**config.mk**
```make
export PLATFORM = asap7
export DESIGN_NAME = keypad_emulator
export DESIGN_NICKNAME = d
export VERILOG_FILES = /design/src/rtl/keypad_emulator.sv
export SDC_FILE = /design/constraint.sdc
export NUM_CORES = 1
export LEC_CHECK = 0
export BUFFER_PORTS_ARGS = -buffer_cell BUFx2_ASAP7_75t_R
export CAP_MARGIN = 10
export CORE_MARGIN = 1
export CORE_UTILIZATION = 40
export CORNER = BC
export DETAILED_ROUTE_END_ITERATION = 7
export SYNTH_ARGS = -nofsm -noshare
export SYNTH_HDL_FRONTEND = slang
export SYNTH_SLANG_ARGS = --single-unit
export TNS_END_PERCENT = 30
```
**constraint.sdc**
```tcl
# times in ps, capacitances in fF
create_clock -name clk -period 230 [get_ports clk]
set_clock_uncertainty 10 [all_clocks]
set_input_delay 34.5 -clock clk [delete_from_list [all_inputs] [get_ports clk]]
set_output_delay 34.5 -clock clk [all_outputs]
set_load 5 [all_outputs]
```
**src/rtl/keypad_emulator.sv**
```systemverilog
// keypad_emulator: responder end of a 4x4 matrix-keypad column scan.
// A requested key is held closed for HOLD_SCANS falling edges of its column,
// released for RELEASE_SCANS more edges, then completion is pulsed on done.
// A missing column edge for TIMEOUT_CYC clocks aborts the press and sets error.
module keypad_emulator #(
  parameter int unsigned HOLD_SCANS    = 4,
  parameter int unsigned RELEASE_SCANS = 2,
  parameter int unsigned TIMEOUT_CYC   = 1024
) (
  input  logic       clk,
  input  logic       reset,
  input  logic [3:0] key,
  input  logic       press,
  input  logic [3:0] col,
  output logic [3:0] fila,
  output logic       busy,
  output logic       done,
  output logic       error
);

  // Timeout counter is wide enough to hold TIMEOUT_CYC itself.
  localparam int unsigned TW = $clog2(TIMEOUT_CYC + 1);

  localparam logic [3:0]    HOLD_LAST = 4'(HOLD_SCANS);
  localparam logic [3:0]    REL_LAST  = 4'(RELEASE_SCANS);
  localparam logic [TW-1:0] TO_LIMIT  = TW'(TIMEOUT_CYC);
  localparam logic [TW-1:0] TO_ONE    = TW'(1);

  typedef enum logic [2:0] {
    StIdle,
    StHold,
    StDrain,
    StRel,
    StDone
  } state_e;

  state_e        r_state;
  logic [3:0]    r_key;
  logic          r_closed;
  logic [3:0]    r_col_q;
  logic [3:0]    r_scan_cnt;
  logic [TW-1:0] r_to_cnt;
  logic          r_busy;
  logic          r_done;
  logic          r_error;

  logic          w_col_bit;
  logic          w_fe;
  logic [3:0]    w_scan_inc;
  logic [TW-1:0] w_to_inc;
  logic          w_timeout;
  logic [3:0]    w_fila;

  // Column of the latched key and its falling edge against last cycle's sample.
  assign w_col_bit  = col[r_key[1:0]];
  assign w_fe       = r_col_q[r_key[1:0]] & ~w_col_bit;
  assign w_scan_inc = r_scan_cnt + 4'd1;
  assign w_to_inc   = r_to_cnt + TO_ONE;
  // Abort on the edge where the counter would reach the limit.
  assign w_timeout  = (w_to_inc == TO_LIMIT);

  // Row drive behaves like a real switch: combinational from the live column.
  always_comb begin
    w_fila = 4'b1111;
    if (r_closed && !w_col_bit) begin
      w_fila[r_key[3:2]] = 1'b0;
    end
  end

  assign fila  = w_fila;
  assign busy  = r_busy;
  assign done  = r_done;
  assign error = r_error;

  // Press sequencer: hold, drain to the end of the sample window, release, report.
  always_ff @(posedge clk or negedge reset) begin
    if (!reset) begin
      r_state    <= StIdle;
      r_key      <= 4'd0;
      r_closed   <= 1'b0;
      r_col_q    <= 4'b1111;
      r_scan_cnt <= 4'd0;
      r_to_cnt   <= '0;
      r_busy     <= 1'b0;
      r_done     <= 1'b0;
      r_error    <= 1'b0;
    end else begin
      r_col_q <= col;
      r_done  <= 1'b0;
      unique case (r_state)
        StIdle: begin
          if (press) begin
            r_key      <= key;
            r_scan_cnt <= 4'd0;
            r_to_cnt   <= '0;
            r_error    <= 1'b0;
            r_closed   <= 1'b1;
            r_busy     <= 1'b1;
            r_state    <= StHold;
          end
        end

        StHold: begin
          // An edge in the same cycle as the timeout wins.
          if (w_fe) begin
            r_scan_cnt <= w_scan_inc;
            r_to_cnt   <= '0;
            if (w_scan_inc == HOLD_LAST) begin
              r_state <= StDrain;
            end
          end else if (w_timeout) begin
            r_to_cnt <= w_to_inc;
            r_closed <= 1'b0;
            r_error  <= 1'b1;
            r_done   <= 1'b1;
            r_busy   <= 1'b0;
            r_state  <= StDone;
          end else begin
            r_to_cnt <= w_to_inc;
          end
        end

        StDrain: begin
          // Open the switch only once the column leaves its low window.
          if (w_col_bit) begin
            r_closed   <= 1'b0;
            r_scan_cnt <= 4'd0;
            r_to_cnt   <= '0;
            r_state    <= StRel;
          end else if (w_timeout) begin
            r_to_cnt <= w_to_inc;
            r_closed <= 1'b0;
            r_error  <= 1'b1;
            r_done   <= 1'b1;
            r_busy   <= 1'b0;
            r_state  <= StDone;
          end else begin
            r_to_cnt <= w_to_inc;
          end
        end

        StRel: begin
          if (w_fe) begin
            r_scan_cnt <= w_scan_inc;
            r_to_cnt   <= '0;
            if (w_scan_inc == REL_LAST) begin
              r_done  <= 1'b1;
              r_busy  <= 1'b0;
              r_state <= StDone;
            end
          end else if (w_timeout) begin
            r_to_cnt <= w_to_inc;
            r_closed <= 1'b0;
            r_error  <= 1'b1;
            r_done   <= 1'b1;
            r_busy   <= 1'b0;
            r_state  <= StDone;
          end else begin
            r_to_cnt <= w_to_inc;
          end
        end

        StDone: begin
          r_state <= StIdle;
        end

        default: begin
          r_closed <= 1'b0;
          r_busy   <= 1'b0;
          r_state  <= StIdle;
        end
      endcase
    end
  end

endmodule

```
Yosys cells after proc, flatten, opt, wreduce, memory -nomap -nowiden

Index checks and enable logic that the tools add are counted.

Flip-flop bits (word level): 30
Bits of input ports: 11
Output and inout bits: 7
Logic and storage cells: 91

$add $sub $neg: 2
Order comparisons: 3
Equal/unequal tests: 15
Multiplexer cells: 45
Bitwise operators: 4
Reduce and logical (&&, ||, !) cells: 13

Operators with widths:

| kind                  | number |
|---|---|
| $mux 11               | 3 |
| $pmux 11 s3           | 1 |
| $mux 1                | 21 |
| $mux 3                | 7 |
| $mux 4                | 4 |
| $pmux 3 s4            | 1 |
| $pmux 4 s3            | 1 |
| $add 11x1->11 const B | 1 |
| $eq 11x11->1 const B  | 1 |
| $ne 2x2->1 const B    | 5 |
| $reduce_and 4->1      | 2 |
| $eq 3x2->1 const B    | 2 |
| $lt 2x3->1 const B    | 2 |
| $ne 3x3->1 const B    | 2 |
| $pmux 1 s3            | 2 |
| $reduce_and 3->1      | 2 |
| $pmux 1 s5            | 1 |
| $reduce_and 5->1      | 1 |
| $add 4x1->4 const B   | 1 |
| $bmux 1 s2            | 2 |
| $eq 4x2->1 const B    | 1 |
| $eq 4x3->1 const B    | 1 |
| $not 4->4             | 1 |
| $pmux 1 s4            | 1 |
| 13 further kinds      | 16 |

Longest topological paths before layout

Gate-level depths: netlist of run 1.

Depth in word-level cells: 6
Depth in mapped cells: 7

Worst setup path after synthesis of run 1

OpenSTA, ideal clock, no wires.

Path kind: register -> register
Start: register r_key[0]
End: register r_scan_cnt[0]
Setup time: 5.2 ps
Arrival: 204.4 ps
Slack: 10.4 ps
Cell stages (with the launch flop): 8
Buffers on the path: 2
Period minus slack after synthesis: 219.6 ps
Cells stage by stage: DFFASRHQNx1 -> OR3x1 -> OA211x2 -> BUFx6f -> OR2x6 -> AO221x2 -> BUFx6f -> AO21x2

Word-level cells in the longest chain between the ends: 6

Ends and longest elaborated chain:

| what                                  | line | source |
|---|---|---|
| start: declaration                    | 38   | `logic [3:0] r_key;` |
| start signal: assignment              | 93   | `r_key <= key;` |
| $bmux 1 s2                            | 55   | `assign w_col_bit = col[r_key[1:0]];` |
| $mux 1 (implied by the code)          | 55   |  |
| $not 1->1                             | 56   | `assign w_fe = r_col_q[r_key[1:0]] & ~w_col_bit;` |
| $and 1x1->1                           | 56   |  |
| $ne 2x1->1 (no source line)           | n/a  |  |
| $reduce_and 4->1 (no source line) (*) | n/a  |  |
| end signal: assignment                | 106  | `r_scan_cnt <= w_scan_inc;` |
| end signal: assignment                | 144  | `r_scan_cnt <= w_scan_inc;` |
| end: declaration                      | 41   | `logic [3:0] r_scan_cnt;` |

Mark *: on every way between the ends. The rest lies on a longest branch, timed or not. The select of a mux whose other input is x is not followed.
A chain may end at the register's enable or synchronous reset.

Worst setup path in the final report of run 1

Start: register r_key[0]
End: output port fila[3]

Word-level cells in the longest chain between the ends: 5

Ends and longest elaborated chain:

| what                         | line | source |
|---|---|---|
| $bmux 1 s2                   | 55   |  |
| $mux 1 (implied by the code) | 55   |  |
| $logic_not 1->1              | 65   | `if (r_closed && !w_col_bit) begin` |
| $logic_and 1x1->1            | 65   |  |
| $mux 4                       | 65   |  |
| end: declaration             | 15   | `output logic [3:0] fila,` |

Every way passes these cells. The select of a mux whose other input is x is not followed.

==> results of run 1 <==
[state kept, by name, indices dropped and copies added, names as in the netlist]
register    cells
r_scan_cnt      4
error           1
r_to_cnt       11
r_state         3
r_col_q         4
r_closed        1
r_key           4
done            1
busy            1
[stage by stage]
stage          hold slack (ps)  setup TNS [ps]  setup WS (ps)  instance area, µm²  utilization
2_1_floorplan            -1.29               0           10.4                27.4            -
5_1_grt                   2.42            -106          -23.9                31.9        0.506
4_1_cts                   2.36           -68.4          -17.5                31.7        0.504
6_report                  1.91           -61.3          -15.6                31.9        0.506
3_5_place_dp              27.8               0           7.89                30.0        0.477
3_3_place_gp              27.9               0           9.45                30.0        0.477
[synthesized netlist by cell type (4+ instances only)]
master / number / area share
AND2x2: 5 / 0.017
AND2x4: 4 / 0.022
AND3x1: 13 / 0.044
AO21x1: 10 / 0.034
AOI21x1: 4 / 0.018
BUFx2: 4 / 0.011
DFFASRHQNx1: 30 / 0.44
INVx1: 23 / 0.039
NAND2x1: 11 / 0.037
NOR2x1: 6 / 0.020
OA211x2: 7 / 0.031
OA21x2: 5 / 0.020
OAI21x1: 6 / 0.027
OR2x2: 9 / 0.030
OR3x1: 12 / 0.040
OR4x1: 5 / 0.020
[kinds of logic (layout without fill, tap and decap cells)]
kind of cell,after synthesis,count (layout)
flops,30,30
simple gates,76,76
other cells,1,30
buf+inv,31,64
xor+xnor,5,5
compound gates,41,41
[metal layers]
layer / vias up / share of wire
M1: 726 / -
M2: 1060 / 0.40
M3: 80 / 0.48
M4: 19 / 0.078
M5: 0 / 0.041
M6: 0 / 0
M7: - / 0
[cell usage in the layout (no fill, tap or decap), types with 7 or more instances in the layout]
cell and count:
AND3x1 13, AO21x1 10, BUFx2 26, BUFx3 10, DFFASRHQNx1 30, INVx1 23, NAND2x1 10, OA211x2 7
OR2x2 9, OR3x1 12, TIEHIx1 30
[what timing repair did]
| item | in CTS | in global routing |
|---|---|---|
| setup buffers | 1 | 1 |
| setup endpoints to repair | 4 | 13 |
| endpoints found under the hold margin | 4 | 0 |
| gates resized for setup | 5 | 2 |
| pin swaps | 9 | 5 |
| hold buffers | 8 | 0 |
[worst min-delay path by stage]
stage / slack [ps] / to
floorplan: -1 / r_col_q[0]
global placement: 28 / r_col_q[0]
detailed placement: 28 / r_col_q[0]
CTS: 2 / r_key[0]
global route: 2 / r_key[0]
finish: 2 / r_key[1]
[area by class of cell]
cell class | count | share of cell area
clock buffers | 8 | 0.0279
inverters | 23 | 0.0316
multi-input cells | 122 | 0.405
flip-flops and latches | 30 | 0.357
tie cells | 30 | 0.0412
repair buffers | 33 | 0.0846
well taps | 58 | 0.0531
[critical path, delay by kind of cell (launching register included)]
family                 cells  cell delay, ps
AO/OA/AOI/OAI              1              31
AND/OR/NAND/NOR            4              56
buffers and inverters      1              16
flip-flops                 1              59
[where the power goes]
group          switching (mW)  total [mW]  internal (mW)
combinational           0.270       0.545          0.275
sequential             0.0600       0.277          0.217
clock                  0.0668       0.154         0.0875
total                   0.397       0.976          0.579
==> flow_summary.yaml, run 1 <==
outcome:
  status: "complete, but fails checks"
  violations: "negative setup slack"
sta:
  final-max-slew-violation-count: 0
  hold_viol: 0
  setup_ws_ps: -15.6
  slew_headroom: 0.684
  fin_crit_ps: 246
  min_period_over_period: 1.07
  timing.fmax_mhz: 4070
  rsz0062_at_grt: "yes"
  tightest_slew_ps: 101
  setup_violations: 4
final_layout:
  diodes: 0
  fin_nets: 256
  regArea_um2: 11.4
  fillCellCount: 323
  multi_input_area_um2: 12.9
  drive_gt1_frac: 0.362
  stdcell_count: 304
  area_delta_synth_final_pct: 22.1
global_routing:
  grt_pass1_vias: 1804
  grt-ovfl-total: 0
  grt_pass1_wl_um: 787
  m4_usage: 0.0255
  use_m3: 0.116
  track_usage: 0.0616
  use_m2: 0.136
  busiest_layer: "M2"
  grt_max_degree: 31
synth:
  synthSimpleGateAreaFrac: 0.282
  ys_async_sr_fraction: 1.00
  synth_compound_area_frac: 0.179
  yosys.cell_types.count: 36
  ys_seq_elements: 30
  syn_area_per_cell_um2: 0.142
  syn_inst: 184
  yosysWarningCount: 1
  syn-cell-area_um2: 26.1
  synthFlopType: "DFFASRHQNx1"
  synth_comb_area_leader: "simple AND/OR/NAND/NOR gates"
  yosys.area_share.adder: 0
  synthXorXnorAreaFrac: 0.0307
  seq_area_frac_synth: 0.436
setup_path:
  reg2regPathDepth: 6
  r2r_end: "r_scan_cnt[0]"
  required_ps: 186
  endpoint: "fila[3]"
  max_stage_delay_ps: 59
  slowest_stage: "DFFASRHQNx1"
  cp-startpoint: "r_key[0]"
  worstPathMaxFanout: 7
  worstSetupPathType: "flop to primary output"
  worstSetupEndpointType: "primary output"
  crit_chain: "NAND2x1 > OA211x2 > OR2x2 > NAND2x2 > OR3x1 > BUFx3"
  crit-reg2reg-launch: "r_key[0]"
  arrival_ps: 201
  reg2reg_slack_ps: 3
  start_kind: "flop"
placement:
  dp_cells: 286
  portBuffers: 17
  gp_congestion: 0.537
  place_hpwl_um: 353
route:
  vias_per_cell: 6.20
  ant_nets: 0
  m4_length_um: 36
  wl_per_cell_um: 1.52
  wl_m2_um: 185
  vias: 1885
  drt_iter0_markers: 43
  wl_um: 463
  drc: 0
  firstDrtPassIters: 2
  wl_m3_um: 221
clock_network:
  htree_levels: 2
  clock_sink_count: 30
  cts_root_buf: "BUFx2"
  insertion_delay_ps: 37
  clk_pin_slew_ps: 21
  cts_max_path_buffers: 2
  numCtsBuffers: 5
  cts_tree: "built"
floorplan:
  die-area_um2: 102
  initial_utilization: 0.414
  num_rows: 29
  ioPinCount: 18
  die_w_um: 10.1
  coreArea_um2: 63.0
  fp.dieH_um: 10.1
worst_hold_path:
  hold_path.class: "primary input to asynchronous set/reset pin"
job:
  cap_viol_max_count: 0
power_and_ir_drop:
  irDropWorstVdd_mv: 5.04
  powerDensity_nw_per_um2: 30600
  total_power_mw: 0.976
  power_leakage_nw: 16.7
(Power assumes the default switching activity.)
==> run 2: changes to the inputs <==
--- a/config.mk
+++ b/config.mk
@@ -7,10 +7,12 @@
 export LEC_CHECK = 0
 export BUFFER_PORTS_ARGS = -buffer_cell BUFx2_ASAP7_75t_R
 export CAP_MARGIN = 10
+export CORE_ASPECT_RATIO = 1.2
 export CORE_MARGIN = 1
 export CORE_UTILIZATION = 40
 export CORNER = BC
 export DETAILED_ROUTE_END_ITERATION = 7
+export SLEW_MARGIN = 30
 export SYNTH_ARGS = -nofsm -noshare
 export SYNTH_HDL_FRONTEND = slang
 export SYNTH_SLANG_ARGS = --single-unit
==> run 2 against run 1 <==
Against the previous run:
- the run still ends with negative setup slack unresolved
- maximum frequency up 1.8%
- clock-buffer cell count down 2
- hold slack better by 0.48 ps
- flip-flop and latch count unchanged
- worst setup slack better by 4.4 ps
- total power down 0.16%
==> flow_summary.yaml, run 2 (synthesis gave the netlist of run 1 again) <==
outcome:
  status: "complete, but fails checks"
  violations: "negative setup slack"
route:
  highest_layer: "M5"
  vias: 1890
  ant_nets: 0
  drc: 0
  vias_per_cell: 5.98
  wl_um: 462
  wl_per_cell_um: 1.46
  wl_m2_um: 183
  drt_iter0_markers: 29
  m4_length_um: 26
  firstDrtPassIters: 3
  wl_m3_um: 234
clock_network:
  insertion_delay_ps: 36
  clock_sink_count: 30
  numCtsBuffers: 5
  cts_tree: "built"
  cts_max_path_buffers: 2
  cts_root_buf: "BUFx2"
  clk_pin_slew_ps: 20
  htree_levels: 2
global_routing:
  grt_max_degree: 31
  grt_pass1_vias: 1797
  track_usage: 0.0588
  grt-ovfl-total: 0
  grt_pass1_wl_um: 781
floorplan:
  die-area_um2: 102
  coreArea_um2: 63.5
  fp.dieH_um: 10.9
  die_w_um: 9.38
  num_rows: 32
  ioPinCount: 18
  initial_utilization: 0.412
sta:
  slew_headroom: 0.681
  hold_viol: 0
  min_period_over_period: 1.05
  setup_ws_ps: -11.2
  timing.fmax_mhz: 4150
  setup_violations: 22
  final-max-slew-violation-count: 0
  fin_crit_ps: 241
  tightest_slew_ps: 102
  rsz0062_at_grt: "yes"
power_and_ir_drop:
  irDropWorstVdd_mv: 6.05
  total_power_mw: 0.975
  powerDensity_nw_per_um2: 30100
  power_leakage_nw: 17.0
final_layout:
  diodes: 0
  final_util: 0.511
  largest_register_ffs: 11
  final_cell_mix: "30 x DFFASRHQNx1, 30 x TIEHIx1, 26 x BUFx2, 23 x INVx1, 19 x BUFx3"
  area_delta_synth_final_pct: 24.1
  fin_nets: 264
  drive_gt1_frac: 0.381
  regMostFlops: "r_to_cnt"
setup_path:
  worstSetupEndpointType: "primary output"
  arrival_ps: 197
  worstSetupPathType: "flop to primary output"
  worstPathMaxFanout: 4
  start_kind: "flop"
  required_ps: 186
placement:
  place_hpwl_um: 353
  gp_congestion: 0.521
  portBuffers: 17
job:
  cap_viol_max_count: 0
worst_hold_path:
  hold_path.class: "primary input to asynchronous set/reset pin"
==> run 2: cell types whose count changed in the layout (fill, tap and decap cells not counted), sizes merged <==
cell / delta
BUF: +6
==> run 2: critical path, cell delays in order, from the launching register on <==
cell and delay, ps:
DFFASRHQNx1 52, BUFx3 20, OA211x2 25, OR2x2 22, NAND2x2 11, OR3x1 13, BUFx3 16
==> run 2: final timing paths <==
| path | slack (ps) | to | cells after the start | from |
|---|---|---|---|---|
| worst max-delay path | -11 | fila[1] | 6 | r_key[0] |
| min in group clk | 8 | r_key[3] | 3 | key[3] |
| worst min register to register | 29 | busy | 1 | busy |
| worst min-delay path | 2 | r_key[0] | 1 | reset |
| max in group asynchronous | 165 | r_col_q[1] | 1 | reset |
| worst max register to register | -10 | r_scan_cnt[3] | 8 | r_key[0] |
==> run 2: cell type report <==
| type | instances | area [µm²] |
|---|---|---|
| clock buffer | 6 | 0.539 |
| fill | 356 | 31.0 |
| multi-input combinational | 122 | 13.0 |
| tap | 64 | 1.87 |
| tie | 30 | 1.31 |
| sequential | 30 | 11.4 |
| timing repair buffer | 41 | 3.34 |
| inverter | 23 | 1.01 |
==> run 2: repair_timing <==
action / in CTS / in global routing
hold buffers: 8 / 0
hold endpoints to repair: 4 / 0
pin swaps: 16 / 10
setup endpoints to repair: 4 / 19
cloned: 0 / 0
gates resized for setup: 6 / 1
setup buffers: 2 / 6
==> run 2: power breakdown <==
| group | internal, mW | switching, mW |
|---|---|---|
| registers | 0.217 | 0.0497 |
| clock network | 0.0488 | 0.0612 |
| logic | 0.307 | 0.291 |
| total | 0.573 | 0.401 |
==> run 2: metal layers <==
layer / vias to the layer above / global-route usage
M1: 740 / -
M2: 1051 / 0.131
M3: 78 / 0.118
M4: 21 / 0.0161
M5: 0 / 0.0221
M6: 0 / 0
M7: - / 0
==> run 2: through the flow <==
step                hold slack [ps]  setup TNS [ps]  setup slack [ps]  cells  instance area (µm²)
finish                         2.39            -165             -11.2    316                 32.4
global route                   4.26            -270             -18.0    316                 32.4
CTS                            3.42            -116             -13.4    310                 31.8
detailed placement             27.9               0              6.00    294                 30.4
global placement               27.8               0              8.56    294                 30.4
floorplan                     -1.29               0              10.4    213                 27.4
